<file path="config.mk">
export PLATFORM = asap7
export DESIGN_NAME = bridge_deadtime_sequencer
export DESIGN_NICKNAME = d
export VERILOG_FILES = /design/src/rtl/bridge_deadtime_sequencer.sv
export SDC_FILE = /design/constraint.sdc
export NUM_CORES = 1
export LEC_CHECK = 0
export BUFFER_PORTS_ARGS = -buffer_cell BUFx2_ASAP7_75t_R
export CORE_AREA = 1 1 13.3 13.5
export CORNER = BC
export CTS_CLUSTER_DIAMETER = 8
export CTS_CLUSTER_SIZE = 20
export DETAILED_ROUTE_END_ITERATION = 16
export DIE_AREA = 0 0 14.3 14.5
export PLACE_DENSITY = 0.6
export RECOVER_POWER = 25
export SYNTH_ARGS = -nofsm -noshare
export SYNTH_HDL_FRONTEND = slang
export SYNTH_SLANG_ARGS = --single-unit
export TNS_END_PERCENT = 5
</file>
<file path="constraint.sdc">
# times in ps, capacitances in fF
create_clock -name clk -period 290 [get_ports clk]
set_input_delay 58 -clock clk [delete_from_list [all_inputs] [get_ports clk]]
set_output_delay 58 -clock clk [all_outputs]
set_load 0.5 [all_outputs]
</file>
<file path="src/rtl/bridge_deadtime_sequencer.sv">
// H-bridge gate pattern sequencer: inserts an all-off dead interval before every conducting
// pattern, holds patterns for a minimum on-time, rejects shoot-through and honours kill.
module bridge_deadtime_sequencer #(
  parameter int unsigned DEADTIME = 50,
  parameter int unsigned MIN_ON   = 500,
  parameter int unsigned CNT_W    = 16
) (
  input  logic       clk,
  input  logic       rst,
  input  logic       req_valid,
  input  logic [3:0] req_top,
  input  logic [3:0] req_bot,
  output logic       req_ready,
  input  logic       kill,
  output logic [3:0] o_top,
  output logic [3:0] o_bot,
  output logic       dead_busy,
  output logic       illegal
);

  localparam logic [CNT_W-1:0] DeadLast = CNT_W'(DEADTIME - 1);
  localparam logic [CNT_W-1:0] MinOn    = CNT_W'(MIN_ON);

  typedef enum logic [1:0] {StOff, StDead, StOn} state_t;

  state_t           state_q, state_d;
  logic [3:0]       top_q, top_d, bot_q, bot_d;
  logic [3:0]       pend_top_q, pend_top_d, pend_bot_q, pend_bot_d;
  logic [CNT_W-1:0] off_cnt_q, off_cnt_d, on_cnt_q, on_cnt_d;
  logic             illegal_q, illegal_d;
  logic             accept, dead_done, cur_zero, next_zero;

  always_ff @(posedge clk or posedge rst) begin
    if (rst) begin
      state_q    <= StOff;
      top_q      <= '0;
      bot_q      <= '0;
      pend_top_q <= '0;
      pend_bot_q <= '0;
      off_cnt_q  <= '0;
      on_cnt_q   <= '0;
      illegal_q  <= 1'b0;
    end else begin
      state_q    <= state_d;
      top_q      <= top_d;
      bot_q      <= bot_d;
      pend_top_q <= pend_top_d;
      pend_bot_q <= pend_bot_d;
      off_cnt_q  <= off_cnt_d;
      on_cnt_q   <= on_cnt_d;
      illegal_q  <= illegal_d;
    end
  end

  always_comb begin
    state_d    = state_q;
    top_d      = top_q;
    bot_d      = bot_q;
    pend_top_d = pend_top_q;
    pend_bot_d = pend_bot_q;
    off_cnt_d  = off_cnt_q;
    on_cnt_d   = on_cnt_q;
    illegal_d  = 1'b0;

    req_ready = !kill && (state_q == StOff || (state_q == StOn && on_cnt_q == '0));
    accept    = req_valid && req_ready;
    dead_done = (off_cnt_q == DeadLast);
    cur_zero  = (top_q == 4'd0) && (bot_q == 4'd0);

    if (state_q == StOn && on_cnt_q != '0) on_cnt_d = on_cnt_q - CNT_W'(1);

    if (kill) begin
      top_d      = '0;
      bot_d      = '0;
      state_d    = StOff;
      pend_top_d = '0;
      pend_bot_d = '0;
      on_cnt_d   = '0;
    end else if (state_q == StDead) begin
      if (dead_done) begin
        top_d    = pend_top_q;
        bot_d    = pend_bot_q;
        state_d  = StOn;
        on_cnt_d = MinOn;
      end
    end else if (accept) begin
      if ((req_top & req_bot) != 4'd0) begin
        illegal_d = 1'b1;
      end else if (req_top == top_q && req_bot == bot_q) begin
        state_d = state_q;
      end else if (req_top == 4'd0 && req_bot == 4'd0) begin
        top_d   = '0;
        bot_d   = '0;
        state_d = StOff;
      end else if (state_q == StOff && dead_done) begin
        top_d    = req_top;
        bot_d    = req_bot;
        state_d  = StOn;
        on_cnt_d = MinOn;
      end else begin
        pend_top_d = req_top;
        pend_bot_d = req_bot;
        top_d      = '0;
        bot_d      = '0;
        state_d    = StDead;
      end
    end

    // off_cnt measures the current all-off run; it restarts on the falling edge of conduction.
    next_zero = (top_d == 4'd0) && (bot_d == 4'd0);
    if (!cur_zero && next_zero) begin
      off_cnt_d = '0;
    end else if (cur_zero && !dead_done) begin
      off_cnt_d = off_cnt_q + CNT_W'(1);
    end
  end

  assign o_top     = top_q;
  assign o_bot     = bot_q;
  assign dead_busy = (state_q == StDead);
  assign illegal   = illegal_q;

  a_no_shoot_through: assert property (@(posedge clk) disable iff (rst)
    (top_q & bot_q) == 4'd0);

  a_dead_before_on: assert property (@(posedge clk) disable iff (rst)
    (cur_zero && !next_zero) |-> (off_cnt_q == DeadLast));

endmodule

</file>
---- Word level (Yosys, flattened, before mapping) ----
Index checks and enable logic that the tools add are counted.
word-level totals
  register bits ........................... 51
  output and inout port bits .............. 11
  word-level logic and storage cells ...... 107
  bits of input ports ..................... 12
cells by class
  multiplexer cells ....................... 53
  add/sub/neg operators ................... 2
  bitwise operators ....................... 1
  equality and inequality tests ........... 13
  reductions and logical operators ........ 30
operators with widths
  kind                   count
  $mux 16                11
  $mux 4                 30
  $logic_not 4->1        6
  $add 16x1->16 const B  1
  $eq 16x6->1 const B    1
  $logic_not 16->1       1
  $mux 2                 8
  $reduce_bool 16->1     1
  $sub 16x1->16 const B  1
  $logic_and 1x1->1      11
  $ne 2x2->1 const B     5
  $eq 4x4->1             2
  $ne 3x3->1 const B     2
  $reduce_and 6->1       1
  $and 4x4->4            1
  $mux 1                 4
  $reduce_and 4->1       1
  $reduce_bool 2->1      2
  $reduce_bool 4->1      1
  $logic_not 1->1        3
  $ne 3x2->1 const B     1
  $reduce_bool 3->1      1
  $eq 2x1->1 const B     1
  $eq 2x2->1 const B     1
  2 further kinds        2

---- Logic depth before layout (Yosys ltp) ----
Gate-level depths: netlist (run 1).
  word-level depth ........................ 13
  gate-level depth with buffers ........... 12
  mapped depth without buffers ............ 8

---- Worst setup path before layout (run 1) ----
No wires, ideal clock.
  path kind ............................... flip-flop to flip-flop
  start point ............................. register on_cnt_q[2]
  end point ............................... register off_cnt_q[1]
  arrival ................................. 279.3 ps
  cell stages (with the launch flop) ...... 11
  clock period less this slack ............ 285.3 ps
  setup time .............................. 5.9 ps
  path slack .............................. 4.7 ps
  required time ........................... 284.1 ps
  cell sequence ........................... DFFASRHQNx1 > AND5x1 > AND4x1 > OA211x2 > BUFx6f > NAND2x2 > AND2x4 > AO221x2 > OR5x2 > BUFx6f > OA211x2
between the ends
  longest elaborated chain between the ends .. 12
  elaborated cells on any way between the ends .. 17
  classes of those cells .................. mux (7); reduce/logical (10)
ends and longest elaborated chain
  element                                              line  source
  start, declared                                      29    logic [CNT_W-1:0] off_cnt_q, off_cnt_d, on_cnt_q, on_cnt_d;
  start signal, assigned                               50    on_cnt_q <= on_cnt_d;
  $logic_not 16->1 (*)                                 65    req_ready = !kill && (state_q == StOff || (state_q == StOn && on_cnt_q == '0));
  $logic_and 1x1->1 (*)                                65
  $logic_or 1x1->1 (*)                                 65
  $logic_and 1x1->1 (*)                                65
  $logic_and 1x1->1 (*)                                66    accept = req_valid && req_ready;
  $mux 4 (*)                                           86    end else if (accept) begin
  $mux 4 (*)                                           79    end else if (state_q == StDead) begin
  $mux 4 (*)                                           72    if (kill) begin
  net top_d[2]                                         27    logic [3:0] top_q, top_d, bot_q, bot_d;
  $logic_not 4->1 (*)                                  110   next_zero = (top_d == 4'd0) && (bot_d == 4'd0);
  $logic_and 1x1->1 (*)                                110
  $logic_and 1x1->1 (*)                                111   if (!cur_zero && next_zero) begin
  $mux 16 / $reduce_bool 2->1 (equally long branches)  --
  end signal, assigned                                 49    off_cnt_q <= off_cnt_d;
  end, declared                                        29
Mark *: on every way through the listed nets, which the timed path passes. The rest lies on a longest branch.
A chain may end at the register's enable or synchronous reset.

---- Final worst setup path (run 1) ----
  start point ............................. register on_cnt_q[4]
  end point ............................... register off_cnt_q[14]
between the ends
  longest elaborated chain between the ends .. 12
  elaborated cells on any way between the ends .. 17
  classes of those cells .................. mux (7); reduce/logical (10)
ends and longest elaborated chain
  element                                              line
  $logic_not 16->1 (*)                                 65
  $logic_and 1x1->1 (*)                                65
  $logic_or 1x1->1 (*)                                 65
  $logic_and 1x1->1 (*)                                65
  $logic_and 1x1->1 (*)                                66
  $mux 4 (*)                                           86
  $mux 4 (*)                                           79
  $mux 4 (*)                                           72
  net bot_d[2]                                         27
  $logic_not 4->1 (*)                                  110
  $logic_and 1x1->1 (*)                                110
  $logic_and 1x1->1 (*)                                111
  $mux 16 / $reduce_bool 2->1 (equally long branches)  --
Marks and branches as above.

==> flow_summary.toml, run 1 <==
[run_status]
status = "complete, no violations"

[layout]
fin_nets = 417
multi_input_area_um2 = 22.7
finalNonFillerCells = 498
utilization_pct = 35.8
area_growth_pct = 22.7
drive_above_1_share_pct = 44.3
seq_area_um2 = 19.3
diodes = 0
fillers = 745
fin_area_um2 = 54.5

[yosys]
netlist_top_cells_area = "DFFASRHQNx1 (44%), XOR2x2 (5.8%), OA21x2 (4.4%)"
ys_warn_count = 1
synthCells = 293
postSynth.asyncResetShare_pct = 100
ys_seq_area_share_pct = 43.5
avgSynthCellArea_um2 = 0.152
yosysTopAreaCellShare_pct = 43.5
synth.distinct_cells = 41
ys_ff_latch = 51
ys.flop_type = "DFFASRHQNx1"
synth_top_area_cell = "DFFASRHQNx1"
synth_area_um2 = 44.4

[clocking]
cts_max_level = 2
clk_latency_ps = 44
clkTransAtPathRegs_ps = 22
postCtsSetupBuffers = 0
clock_path_buffers = 2
cts_sinks = 51
root_buffer = "BUFx4"
cts_tree = "done"
cts_made_buffers = 5

[grt]
gr-usage-m4_pct = 1.25
globalRouteOverflowTotal = 0
m2_usage_pct = 12.5
gr-usage-m3_pct = 11.2
grt_pass1_vias = 2948
grt_first_pass_wirelength_um = 1460
busiest_layer = "M2"
grt_max_degree = 52
track_usage_pct = 5.40

[place]
gp_congestion = 0.548
port_buffers = 22
hpwl_um = 691
dp_worst_setup_slack_ps = -12.5
placed_cells = 488
place_area_um2 = 53.4

[drt]
wl_um = 948
viasPerCell = 6.55
drtIter0Drc = 72
wl_per_cell_um = 1.90
drt_pass1_iterations = 3
ant_nets = 0
vias = 3262
remaining_drc_errors = 0

[pwr]
peakVddDrop_uv = 3140
power-per-cell-area_mw_per_mm2 = 9640
cellLeakagePower_nw = 32.0
total_power_w = 0.000526

[sta]
fin_crit_ps = 280
rsz0062_at_grt = "no"
finalClockSkew_ps = 3.41
hold_violations = 0
setup_viol = 0
tightestPinTransition_ps = 173
maxSlewViolCount = 0
fmax_mhz = 3570
worst_slack_ps = 9.69
period_share_pct = 96.7
maxSlewHeadroom_pct = 45.8

[setup_path]
crit_type = "reg2reg"
critPathSlowestCell = "DFFASRHQNx1"
cpPeakStageDelay_ps = 46
end_kind = "register"
crit_path_max_fanout = 8
cp_top_family = "simple AND/OR/NAND/NOR gates"
crit_path_frequent_cell = "OA211x2"
path_buf_inv = 0
cp_cell_sequence = "AND5x1, AND4x1, OA211x2, NAND2x2, AO22x2, AO221x2, OR4x2, OA211x2"
crit_path_start_kind = "register"
worstPathRequired_ps = 331
critPathArrivalTime_ps = 321

[job]
maxCapViolCount = 0

[floorplan]
die_w_um = 14.3
core_area_um2 = 152
die_h_um = 14.5
die-area_um2 = 207
start_util_pct = 29.2
io_pins = 23
placementRows = 46

[hold_path]
min_path_type = "in2reg"
## what timing repair did
| item | CTS | global route |
|---|---|---|
| hold endpoints to repair | 0 | 0 |
| resized for setup | 0 | 0 |
| endpoints found under the setup margin | 0 | 7 |
| hold buffers | 0 | 0 |
## power breakdown
part	switching, W	total [W]	leakage (nW)	internal, W
registers	0.0000150	0.000197	5.17	0.000182
clock network	0.0000866	0.000158	0.718	0.0000714
logic	0.0000821	0.000171	26.1	0.0000887
## flip-flops by register name, summed over array words and instances, names as in the netlist
register    count
off_cnt_q      16
on_cnt_q       16
o_bot           4
o_top           4
pend_bot_q      4
pend_top_q      4
state_q         2
illegal         1
## final timing paths
check / from / end / slack, ps / cells past startpoint
worst min-delay path: req_top[2] / pend_top_q[2] / 31 / 2
max in group asynchronous: rst / pend_bot_q[2] / 194 / 3
worst max-delay path: on_cnt_q[4] / off_cnt_q[14] / 10 / 8
worst max register to register: on_cnt_q[4] / off_cnt_q[14] / 10 / 8
min in group asynchronous: rst / on_cnt_q[11] / 62 / 3
worst min register to register: on_cnt_q[15] / on_cnt_q[15] / 38 / 1
## area by class of cell
cell class	instances	share of cell area [%]
well taps	92	4.92
inverters	29	2.43
clock inverters	1	0.160
clock buffers	7	1.50
tie cells	51	4.09
flip-flops and latches	51	35.4
multi-input cells	202	41.5
repair buffers	65	9.92
## cell usage after synthesis, types with 2 or more instances
cell and number:
AND5x1 4, AO32x1 4, OA211x2 12, AND4x1 12, AOI21x1 4, AND2x2 22
BUFx4f 4, INVx1 28, OA21x2 19, DFFASRHQNx1 51, OR4x1 6, AND3x1 9
AO21x1 18, BUFx6f 2, OR3x1 8, XOR2x2 16, NOR2x1 13, BUFx2 5
NAND2x1 10, OR2x2 2, AND2x4 3, AND4x2 4, OAI21x1 3, XNOR2x2 12
AO221x2 6
## layer usage
layer	vias to the layer above	wire, µm
M3	133	472
M5	0	17
M4	18	62
M2	1897	395
M1	1214	-
M7	-	0
M6	0	0
## per-stage QoR
| stage | setup TNS (ps) | hold slack [ps] |
|---|---|---|
| 6_report | 0 | 30.8 |
| 5_1_grt | 0 | 29.8 |
| 4_1_cts | 0 | 30.2 |
| 3_5_place_dp | -133 | 38.6 |
| 3_3_place_gp | -107 | 37.2 |
| 2_1_floorplan | 0 | 35.3 |
## cell families (layout without fill, tap and decap cells)
logic type,after synthesis,in the layout,synth area share [%]
other,1,51,0.0984
xor gates and xnor gates,28,28,10.1
AOI/OAI and AO/OA,73,73,18.5
DFF,51,51,43.5
and+or+nand+nor,99,101,21.9
buffers and inverters,41,102,5.91
## placed cells by master, fill, tap and decap left out, drive strengths merged, types with 2 or more instances in the layout
master and count:
AND2 25, AND3 10, AND4 16, AND5 5, AO21 19, AO22 2, AO221 6, AO32 4
AOI21 4, BUF 72, DFFASRHQN 51, INV 30, NAND2 11, NOR2 13, OA21 19, OA211 12
OAI21 3, OR2 2, OR3 8, OR4 8, OR5 3, TIEHI 51, XNOR2 12, XOR2 16
Power figures use the tool's default switching activity.
==> run 2, diff against run 1 <==
--- a/config.mk
+++ b/config.mk
@@ -8,6 +8,7 @@
 export BUFFER_PORTS_ARGS = -buffer_cell BUFx2_ASAP7_75t_R
 export CORE_AREA = 1 1 13.3 13.5
 export CORNER = BC
+export CTS_BUF_LIST = BUFx16f_ASAP7_75t_R
 export CTS_CLUSTER_DIAMETER = 8
 export CTS_CLUSTER_SIZE = 20
 export DETAILED_ROUTE_END_ITERATION = 16
==> run 2 against run 1 <==
Worst setup slack better by 1.6 ps; sequential cell count stayed put; design area grew 1.6%; register-to-register slack better by 2 ps; final cell count unchanged; die area did not move; global-route usage about the same; sequential power hardly changed; via count rose by 0.25%.
==> flow_summary.toml, run 2 (synthesis results as in run 1) <==
[run_status]
status = "complete, no violations"

[sta]
hold_violations = 0
maxSlewHeadroom_pct = 45.9
fin_crit_ps = 279
setup_viol = 0
finalClockSkew_ps = 2.69
maxSlewViolCount = 0
period_share_pct = 96.1
holdWs_ps = 38.0
rsz0062_at_grt = "no"
fmax_mhz = 3590
tightestPinTransition_ps = 173

[clocking]
clkTransAtPathRegs_ps = 10
cts_made_buffers = 5
cts_max_level = 2
cts_resized = 0
root_buffer = "BUFx16f"
clk_latency_ps = 33
postCtsHoldBufs = 0
cts_tree = "done"
cts_sinks = 51
postCtsSetupBuffers = 0
clock_path_buffers = 2

[pwr]
peakVddDrop_uv = 4390
p_switching_w = 0.000202
power_frac_seq_pct = 31.3
power-per-cell-area_mw_per_mm2 = 11500
cellLeakagePower_nw = 33.0
switching_share_pct = 31.7
p_int_w = 0.000434
p_comb_share_pct = 26.9
clockPowerShare_pct = 41.8

[floorplan]
placementRows = 46
start_util_pct = 29.2
core_area_um2 = 152
die_h_um = 14.5
die_w_um = 14.3
die-area_um2 = 207
io_pins = 23

[setup_path]
crit_path_start_kind = "register"
crit_path_max_fanout = 8
reg2reg_slack_ps = 11
worstPathRequired_ps = 317
end_kind = "register"
critPathArrivalTime_ps = 306
crit_type = "reg2reg"

[grt]
globalRouteOverflowTotal = 0
grt_max_degree = 52
grt_pass1_vias = 2947
grt_first_pass_wirelength_um = 1460
track_usage_pct = 5.41

[layout]
diodes = 0
reg_top3 = "off_cnt_q: 16 flops, on_cnt_q: 16 flops"
area_growth_pct = 24.7
finalNonFillerCells = 498
mostFrequentLayoutCells = "DFFASRHQNx1 (51), TIEHIx1 (51), BUFx3 (41), INVx1 (29), BUFx2 (23)"
fin_nets = 417
drive_above_1_share_pct = 44.1
fillers = 745

[job]
maxCapViolCount = 0

[drt]
ant_nets = 0
vias = 3270
wl_um = 948
drt_pass1_iterations = 3
remaining_drc_errors = 0
drtIter0Drc = 70
viasPerCell = 6.57
wl_per_cell_um = 1.90

[place]
gp_congestion = 0.548
placed_cells = 488
hpwl_um = 691
port_buffers = 22

[hold_path]
min_path_type = "reg2reg"
-- run 2: cell types whose count changed in the layout (fill, tap and decap cells not counted), sizes merged --
cell / previous run / this run
INV: 30 / 32
BUF: 72 / 70
-- run 2: area by class of cell --
class	instances	area (µm²)	share of cell area, %
Inverter	29	1.33	2.39
Multi-Input combinational cell	202	22.7	40.9
Sequential cell	51	19.3	34.9
Tap cell	92	2.68	4.84
Timing Repair Buffer	65	5.41	9.76
Clock buffer	5	1.60	2.89
Clock inverter	3	0.190	0.342
Tie cell	51	2.23	4.02
-- run 2: final timing paths --
path | from | endpoint | cells after the start
worst max-delay path | on_cnt_q[9] | off_cnt_q[14] | 8
worst min-delay path | on_cnt_q[15] | on_cnt_q[15] | 1
worst max register to register | on_cnt_q[9] | off_cnt_q[14] | 8
worst min register to register | on_cnt_q[15] | on_cnt_q[15] | 1
max in group asynchronous | rst | pend_bot_q[1] | 3
min in group asynchronous | rst | on_cnt_q[11] | 3
-- run 2: critical path: stages, from the launching register on --
cell and delay (ps):
DFFASRHQNx1 43, AND4x2 32, AND4x1 26, OA211x2 30, NAND2x2 12, AO22x2 26, AO221x2 29, OR4x2 42
OA211x2 28
-- run 2: power by group through the flow --
stage	clock network, W	registers (W)	logic (W)
floorplan	0	0.000206	0.000128
global placement	0	0.000202	0.000167
detailed placement	0	0.000202	0.000169
CTS	0.000267	0.000199	0.000169
global route	0.000274	0.000200	0.000178
finish	0.000266	0.000199	0.000171
-- run 2: per-layer routing --
layer | routed length, µm | vias to the layer above | global-route usage (%)
M7 | 0 | - | 0
M5 | 18 | 0 | 1.28
M4 | 63 | 17 | 1.25
M6 | 0 | 0 | 0
M2 | 394 | 1895 | 12.5
M3 | 472 | 144 | 11.2
M1 | - | 1214 | -
-- run 2: per-stage QoR --
step / setup slack, ps / util [%] / instance area, µm² / power, W / setup TNS, ps
after floorplan: 4.73 / - / 46.6 / 0.000334 / 0
after global placement: -10.5 / 35.1 / 53.4 / 0.000369 / -107
after detailed placement: -12.5 / 35.1 / 53.4 / 0.000370 / -133
after CTS: 3.17 / 36.3 / 55.2 / 0.000635 / 0
after global routing: 3.37 / 36.4 / 55.4 / 0.000653 / 0
final: 11.3 / 36.4 / 55.4 / 0.000636 / 0
==> run 3, diff against run 2 <==
--- a/config.mk
+++ b/config.mk
@@ -8,7 +8,7 @@
 export BUFFER_PORTS_ARGS = -buffer_cell BUFx2_ASAP7_75t_R
 export CORE_AREA = 1 1 13.3 13.5
 export CORNER = BC
-export CTS_BUF_LIST = BUFx16f_ASAP7_75t_R
+export CTS_BUF_LIST = BUFx4_ASAP7_75t_R
 export CTS_CLUSTER_DIAMETER = 8
 export CTS_CLUSTER_SIZE = 20
 export DETAILED_ROUTE_END_ITERATION = 16
==> run 3 against run 2 <==
Worst setup slack worse by 7.2 ps; sequential cell count is the same; sequential power hardly changed; maximum frequency fell by 2.5%; critical endpoint unchanged; highest routed layer unchanged.
==> flow_summary.toml, run 3 (synthesis results as in run 1) <==
[layout]
drive_above_1_share_pct = 44.4
fillers = 747
fin_nets = 416
area_growth_pct = 22.1
fin_area_um2 = 54.3
seq_area_um2 = 19.3
reg_top3 = "off_cnt_q: 16 flops, on_cnt_q: 16 flops"
diodes = 0
multi_input_area_um2 = 22.5
mostFrequentLayoutCells = "DFFASRHQNx1 (51), TIEHIx1 (51), BUFx3 (41), INVx1 (28), BUFx2 (23)"
utilization_pct = 35.7

[sta]
hold_violations = 0
fmax_mhz = 3500
setup_viol = 0
maxSlewHeadroom_pct = 46.7
finalClockSkew_ps = 3.66
setup_tns_ps = 0
tightestPinTransition_ps = 171
period_share_pct = 98.6
maxSlewViolCount = 0
fin_crit_ps = 286
rsz0062_at_grt = "yes"

[clocking]
cts_made_buffers = 5
cts_max_level = 2
clkTransAtPathRegs_ps = 21
postCtsSetupBuffers = 0
clk_latency_ps = 45
root_buffer = "BUFx4"
cts_resized = 0
cts_tree = "done"
clock_path_buffers = 2
postCtsHoldBufs = 0
cts_sinks = 51

[drt]
remaining_drc_errors = 0
wl_per_cell_um = 1.87
ant_nets = 0
wl_um = 927
drt_pass1_iterations = 3
drtIter0Drc = 70
vias = 3218
viasPerCell = 6.47

[floorplan]
io_pins = 23
die_w_um = 14.3
start_util_pct = 29.2
die-area_um2 = 207
die_h_um = 14.5
placementRows = 46
core_area_um2 = 152

[grt]
globalRouteOverflowTotal = 0
grt_max_degree = 52
track_usage_pct = 5.38
grt_pass1_vias = 2946
grt_first_pass_wirelength_um = 1460

[place]
hpwl_um = 691
place_area_um2 = 53.4
gp_congestion = 0.548
port_buffers = 22

[setup_path]
cpPeakStageDelay_ps = 56
critPathSlowestCell = "OR5x2"
crit_type = "reg2reg"
r2r_cells = 8
critPathArrivalTime_ps = 327
path_depth = 8
worstPathRequired_ps = 331
cp_cell_sequence = "AND5x1, AND4x1, OA211x2, NAND2x2, AND2x4, AO221x2, OR5x2, OA211x2"
end_kind = "register"
cp_top_family = "simple AND/OR/NAND/NOR gates"
crit_path_max_fanout = 16
crit_path_frequent_cell = "OA211x2"
path_buf_inv = 0
crit_path_start_kind = "register"

[run_status]
status = "complete, no violations"

[pwr]
power-per-cell-area_mw_per_mm2 = 9330
peakVddDrop_uv = 3180
cellLeakagePower_nw = 31.7

[job]
maxCapViolCount = 0

[hold_path]
hold_depth = 2
min_path_type = "in2reg"
[run 3: cell types whose count changed in the layout (fill, tap and decap cells not counted)]
cell,previous run,this run
BUFx4,0,6
BUFx16f,5,0
INVx1,29,28
OR5x1,2,1
[run 3: routing by layer]
layer	wire length, µm	share of wire [%]	GRT usage [%]	up-vias
M7	0	0	0	-
M6	0	0	0	0
M5	17	1.8	1.28	0
M4	57	6.1	1.25	16
M3	463	50	11.1	134
M2	388	42	12.5	1860
M1	-	-	-	1208
[run 3: final timing paths]
path	startpoint	endpoint	slack (ps)
worst max-delay path	on_cnt_q[4]	off_cnt_q[14]	4
worst min-delay path	req_top[2]	pend_top_q[2]	31
worst max register to register	on_cnt_q[4]	off_cnt_q[14]	4
worst min register to register	on_cnt_q[15]	on_cnt_q[15]	38
max in group asynchronous	rst	pend_bot_q[2]	195
min in group asynchronous	rst	on_cnt_q[11]	63
[run 3: layout make-up]
cell class | instances | share of cell area [%]
clock buffer | 6 | 1.13
clock inverter | 2 | 0.269
inverter | 29 | 2.44
multi-input combinational | 201 | 41.5
sequential | 51 | 35.6
tap | 92 | 4.94
tie | 51 | 4.11
timing repair buffer | 65 | 9.97
[run 3: metrics by stage]
stage | cells | hold slack, ps | total power [W] | worst slack, ps
after floorplan | 343 | 35.3 | 0.000334 | 4.73
after global placement | 488 | 37.2 | 0.000369 | -10.5
after detailed placement | 488 | 38.6 | 0.000370 | -12.5
after CTS | 496 | 30.1 | 0.000508 | 2.34
after global routing | 497 | 29.7 | 0.000524 | -1.48
final | 497 | 31.0 | 0.000507 | 4.11
[run 3: where the power goes]
group          switching (W)  internal (W)
clock network      0.0000871     0.0000532
registers          0.0000148      0.000182
logic              0.0000813     0.0000881
[run 3: worst register-to-register path: stages (launching register included)]
cell and delay, ps:
DFFASRHQNx1 46, AND5x1 35, AND4x1 26, OA211x2 30, NAND2x2 13, AND2x4 17
AO221x2 26, OR5x2 57, OA211x2 34
